--- config.mk ---
export PLATFORM = ihp-sg13g2
export DESIGN_NAME = ga_breeder
export DESIGN_NICKNAME = d
export VERILOG_FILES = /design/src/rtl/ga_pkg.sv /design/src/rtl/ga_breeder.sv
export SDC_FILE = /design/constraint.sdc
export NUM_CORES = 1
export LEC_CHECK = 0
export BUFFER_PORTS_ARGS = -buffer_cell sg13g2_buf_2
export CORE_UTILIZATION = 53
export CTS_CLUSTER_DIAMETER = 40
export CTS_CLUSTER_SIZE = 8
export DETAILED_ROUTE_END_ITERATION = 8
export GPL_TIMING_DRIVEN = 1
export PLACE_DENSITY_LB_ADDON = 0.3
export SLEW_MARGIN = 15
export SYNTH_ARGS = -nofsm -noshare
export SYNTH_HDL_FRONTEND = slang
export SYNTH_SLANG_ARGS = --single-unit
--- constraint.sdc ---
create_clock -name clk -period 1.6 [get_ports clk]
set_input_delay 0.32 -clock clk [delete_from_list [all_inputs] [get_ports clk]]
set_output_delay 0.32 -clock clk [all_outputs]
set_load 0.1 [all_outputs]
--- src/rtl/ga_pkg.sv ---
`default_nettype none
// ============================================================================
// Module      : ga_pkg
// Description : Shared types and helpers for the GA offspring datapath:
//               FSM state encoding, chromosome width, crossover mask and
//               single-bit mutation helpers.
// Revision    : 1.0 - initial release
// ============================================================================
package ga_pkg;

    localparam int CHROM_W = 8;

    typedef enum logic [1:0] {
        ST_IDLE   = 2'd0,
        ST_CROSS  = 2'd1,
        ST_MUTATE = 2'd2,
        ST_HOLD   = 2'd3
    } state_t;

    // Low k bits set: bits below the cut point come from parent A.
    function automatic logic [CHROM_W-1:0] xover_mask(input logic [2:0] k);
        return (CHROM_W'(1) << k) - CHROM_W'(1);
    endfunction

    // Invert exactly one chromosome bit at position pos.
    function automatic logic [CHROM_W-1:0] mut_flip(input logic [CHROM_W-1:0] chrom,
                                                    input logic [2:0]         pos);
        return chrom ^ (CHROM_W'(1) << pos);
    endfunction

endpackage : ga_pkg
`default_nettype wire

--- src/rtl/ga_breeder.sv ---
`default_nettype none
// ============================================================================
// Module      : ga_breeder
// Description : Offspring generator. Accepts two parent chromosomes, applies
//               single-point crossover and probabilistic single-bit mutation
//               using two consecutive LFSR bytes, then presents the child
//               over a valid/ready handshake and counts delivered children.
// Revision    : 1.0 - initial release
// ============================================================================
module ga_breeder
    import ga_pkg::*;
#(
    parameter logic [3:0] MUT_THRESH = 4'd2,
    parameter int         CNT_W      = 16
) (
    input  logic                clk,
    input  logic                rst,
    input  logic [7:0]          rand_in,
    input  logic [CHROM_W-1:0]  parent_a,
    input  logic [CHROM_W-1:0]  parent_b,
    input  logic                in_valid,
    output logic                in_ready,
    output logic [CHROM_W-1:0]  child,
    output logic                mut_flag,
    output logic                out_valid,
    input  logic                out_ready,
    output logic [CNT_W-1:0]    child_cnt
);

    state_t              r_state;
    logic [CHROM_W-1:0]  r_parent_a;
    logic [CHROM_W-1:0]  r_parent_b;
    logic [CHROM_W-1:0]  r_xover;
    logic [CHROM_W-1:0]  r_child;
    logic                r_mut_flag;
    logic                r_out_valid;
    logic [CNT_W-1:0]    r_child_cnt;

    logic [CHROM_W-1:0]  w_mask;
    logic                w_do_mut;
    logic                w_unused_rand;

    // Bit 3 of the random byte plays no role in either stage.
    assign w_unused_rand = rand_in[3];

    // Cut point and mutation decision, taken from the byte present in the
    // current cycle (CROSS uses it for k, MUTATE for the flip decision).
    assign w_mask   = xover_mask(rand_in[2:0]);
    assign w_do_mut = (rand_in[7:4] < MUT_THRESH);

    // Ready only while idle, and never while reset is asserted.
    assign in_ready = (r_state == ST_IDLE) && !rst;

    // Single FSM sequencing accept -> crossover -> mutation -> delivery.
    always_ff @(posedge clk or posedge rst) begin
        if (rst) begin
            r_state     <= ST_IDLE;
            r_parent_a  <= '0;
            r_parent_b  <= '0;
            r_xover     <= '0;
            r_child     <= '0;
            r_mut_flag  <= 1'b0;
            r_out_valid <= 1'b0;
            r_child_cnt <= '0;
        end else begin
            unique case (r_state)
                ST_IDLE: begin
                    if (in_valid) begin
                        r_parent_a <= parent_a;
                        r_parent_b <= parent_b;
                        r_state    <= ST_CROSS;
                    end
                end
                ST_CROSS: begin
                    // Held in a separate register so the delivered child stays
                    // visible until the mutation edge overwrites it.
                    r_xover <= (r_parent_a & w_mask) | (r_parent_b & ~w_mask);
                    r_state <= ST_MUTATE;
                end
                ST_MUTATE: begin
                    if (w_do_mut) begin
                        r_child    <= mut_flip(r_xover, rand_in[2:0]);
                        r_mut_flag <= 1'b1;
                    end else begin
                        r_child    <= r_xover;
                        r_mut_flag <= 1'b0;
                    end
                    r_out_valid <= 1'b1;
                    r_state     <= ST_HOLD;
                end
                ST_HOLD: begin
                    if (out_ready) begin
                        r_out_valid <= 1'b0;
                        r_child_cnt <= r_child_cnt + CNT_W'(1);
                        r_state     <= ST_IDLE;
                    end
                end
                default: begin
                    r_state <= ST_IDLE;
                end
            endcase
        end
    end

    assign child     = r_child;
    assign mut_flag  = r_mut_flag;
    assign out_valid = r_out_valid;
    assign child_cnt = r_child_cnt;

endmodule : ga_breeder
`default_nettype wire

==> metrics.csv <==
stage,metric,value,unit
layout,multi_input_area,0.00151,mm^2
floorplanning,fp.dieW,123,um
placed_design,routabilityCongestion,0.499,
power_and_ir_drop,ir_drop,6.61,mV
yosys,synthTopCellsByArea,"dfrbpq_1 61%, mux2_1 13%, xnor2_1 4.3%, xor2_1 4.3%, nand2_1 3.7%",
worst_setup_path,critical-path-max-stage-delay,0.27,ns
worst_setup_path,path_cells,nand4_1 -> nor3_2 -> buf_1 -> nand3_1 -> xnor2_1,
power_and_ir_drop,p_leak,0.185,uW
grt,grt_usage,0.0578,
worst_setup_path,crit_type,reg -> reg,
yosys,synthCells,185,
worst_setup_path,critPathBufInv,1,
layout,layout_commonest_cell,buf_2,
route,drt-total-wl,6080,um
grt,grt_pass1_vias,1563,
clocking,cts_setup_buffers,0,
yosys,yosysWarnings,1,
yosys,yosysTopAreaCell,dfrbpq_1,
placed_design,portBuffers,51,
clocking,cts_resized,0,
floorplanning,start_util,0.563,
run,maxCapViolCount,0,
placed_design,dp_hpwl,4830,um
route,ant_nets,0,
clocking,cts_hold_buf,0,
grt,grt_max_degree,9,
placed_design,dp_slack,0.212,ns
min_path,worst_hold_path_type,in -> reg,
layout,fin_nets,284,
worst_setup_path,path_max_fanout,7,
route,firstDrtPassIters,4,
layout,mostFrequentLayoutCells,"55 x buf_2, 51 x dfrbpq_1, 29 x mux2_1, 21 x nand2_1, 13 x buf_1",
yosys,synthesis.area,0.00409,mm^2
clocking,cts_tree,done,
route,drcViolationCount,0,
floorplanning,ios,55,
yosys,synth_top_area_share,0.611,
timing,fmax,0.815,GHz
layout,n_antenna_cell,0,
layout,areaGrowthSynthToFinish,16.5,%
floorplanning,rows,22,
power_and_ir_drop,finalPower,4460,uW
placed_design,placed_area,0.00461,mm^2
yosys,syn_nets,213,
yosys,seq_area_frac_synth,0.611,
timing,tightest_slew,0.341,ns
worst_setup_path,endpoint_kind,flip-flop,
clocking,cts_buffers,9,
route,vias,1422,
timing,whs,0.273,ns
timing,final_max_slew_viol_count,0,
grt,antenna_found_initial,0,
floorplanning,core_area,0.00726,mm^2
timing,setup_slack,0.373,ns
timing,slew_headroom,0.864,
layout,drive_gt1_frac,0.251,
clocking,insertion_delay,0.23,ns
timing,rsz0062_at_grt,no,
worst_setup_path,start_kind,flip-flop,
grt,grt_pass1_wl,9690,um
layout,fill_cells,352,
route,wl_per_cell,23.5,um
timing,timing.final.crit_share,0.767,
route,via_per_inst,5.49,
outcome,status,"complete, no violations",
timing,fin_crit,1.23,ns
worst_setup_path,critPathTopFamily,simple AND/OR/NAND/NOR gates,
floorplanning,dieArea,0.0151,mm^2
timing,skew,0.00441,ns
route,first_iter_violations,67,
grt,overflow,0,
clocking,cts-root-buf,buf_4,
timing,drv_fanout,0,
yosys,synth_cell_type_count,21,
clocking,clkTransAtPathRegs,0.05,ns
yosys,synth.avg_cell_area,22.1,um^2
clocking,cts_buffer_depth,2,
power_and_ir_drop,p_per_area,935,mW/mm^2
layout,final_area,0.00477,mm^2
floorplanning,taps,0,
clocking,cts_sinks,51,
layout,regArea,0.00250,mm^2
timing,finalHoldViolCount,0,
timing,setup_violations,0,
worst_setup_path,required,1.72,ns
worst_setup_path,cp_slowest_cell,nor3_2,
yosys,ys_ff_latch,51,
timing,setup_tns,0,ns
clocking,h-tree-depth,3,
worst_setup_path,cp_data_arrival_time,1.34,ns
floorplanning,die_height,123,um
[synthesized netlist by cell type]
master,number
buf_1,7
dfrbpq_1,51
inv_1,1
mux2_1,29
nand2b_1,2
nor3_1,3
nor4_1,1
and3_1,3
a21oi_1,3
and2_1,1
xnor2_1,12
and4_1,1
nor2_1,7
nor2b_1,4
xor2_1,12
buf_8,1
nand3_1,10
nand4_1,5
nor3_2,1
o21ai_1,10
nand2_1,21
[cell type report]
cell class	instances	area share
Multi-Input combinational cell	125	0.317
Timing Repair Buffer	68	0.124
Inverter	1	0.00114
Clock buffer	9	0.0274
Clock inverter	5	0.00571
Sequential cell	51	0.524
[layer usage]
layer   GRT usage  wire [um]  vias up  part of all wire
Metal5          0          0        -                 0
Metal2      0.138       3220      596              0.53
Metal4    0.00154         69        0             0.011
Metal3     0.0967       2790       10              0.46
Metal1          -          -      816                 -
[logic make-up (layout without fill, tap and decap cells)]
logic type | after synthesis | in the layout | synth area share
flops | 51 | 51 | 0.611
mux | 29 | 29 | 0.129
simple gates | 59 | 59 | 0.127
buf+inv | 9 | 83 | 0.0195
xor+xnor | 24 | 24 | 0.0852
compound gates | 13 | 13 | 0.0288
[worst paths after layout]
check                                       startpoint                        end  slack [ns]  depth (start not counted)
worst min register to register    child[6]$_DFFE_PP0P_       child[6]$_DFFE_PP0P_        0.29                          2
max in group asynchronous                          rst  r_parent_a[4]$_DFFE_PP0P_        0.81                          4
worst min-delay path                       parent_b[1]  r_parent_b[1]$_DFFE_PP0P_        0.27                          2
min in group asynchronous                          rst   child_cnt[6]$_DFFE_PP0P_        0.42                          2
worst max-delay path            r_state[0]$_DFFE_PP0P_   child_cnt[9]$_DFFE_PP0P_        0.37                          5
worst max register to register  r_state[0]$_DFFE_PP0P_   child_cnt[9]$_DFFE_PP0P_        0.37                          5
[per-stage QoR]
stage               cells  utilization
detailed placement    245        0.634
global placement      245        0.634
finish                259        0.656
global route          259        0.656
floorplan             185            -
CTS                   259        0.656
[state kept, by name, indices dropped and copies added, names as in the netlist]
signal / cells
r_parent_b: 8
r_parent_a: 7
child_cnt: 16
r_state: 2
r_xover: 8
out_valid: 1
child: 8
mut_flag: 1
[where the power goes]
part	internal [uW]	switching [uW]	total [uW]
Combinational	487	895	1380
Sequential	2400	198	2600
Clock	216	258	474
[worst reg2reg max path, stage delays in order, from the launching register on]
cell      delay, ns
dfrbpq_1       0.25
nand4_1        0.23
nor3_2         0.27
buf_1          0.16
nand3_1        0.10
xnor2_1        0.10
Note: power is estimated with default switching activity, not from simulation.
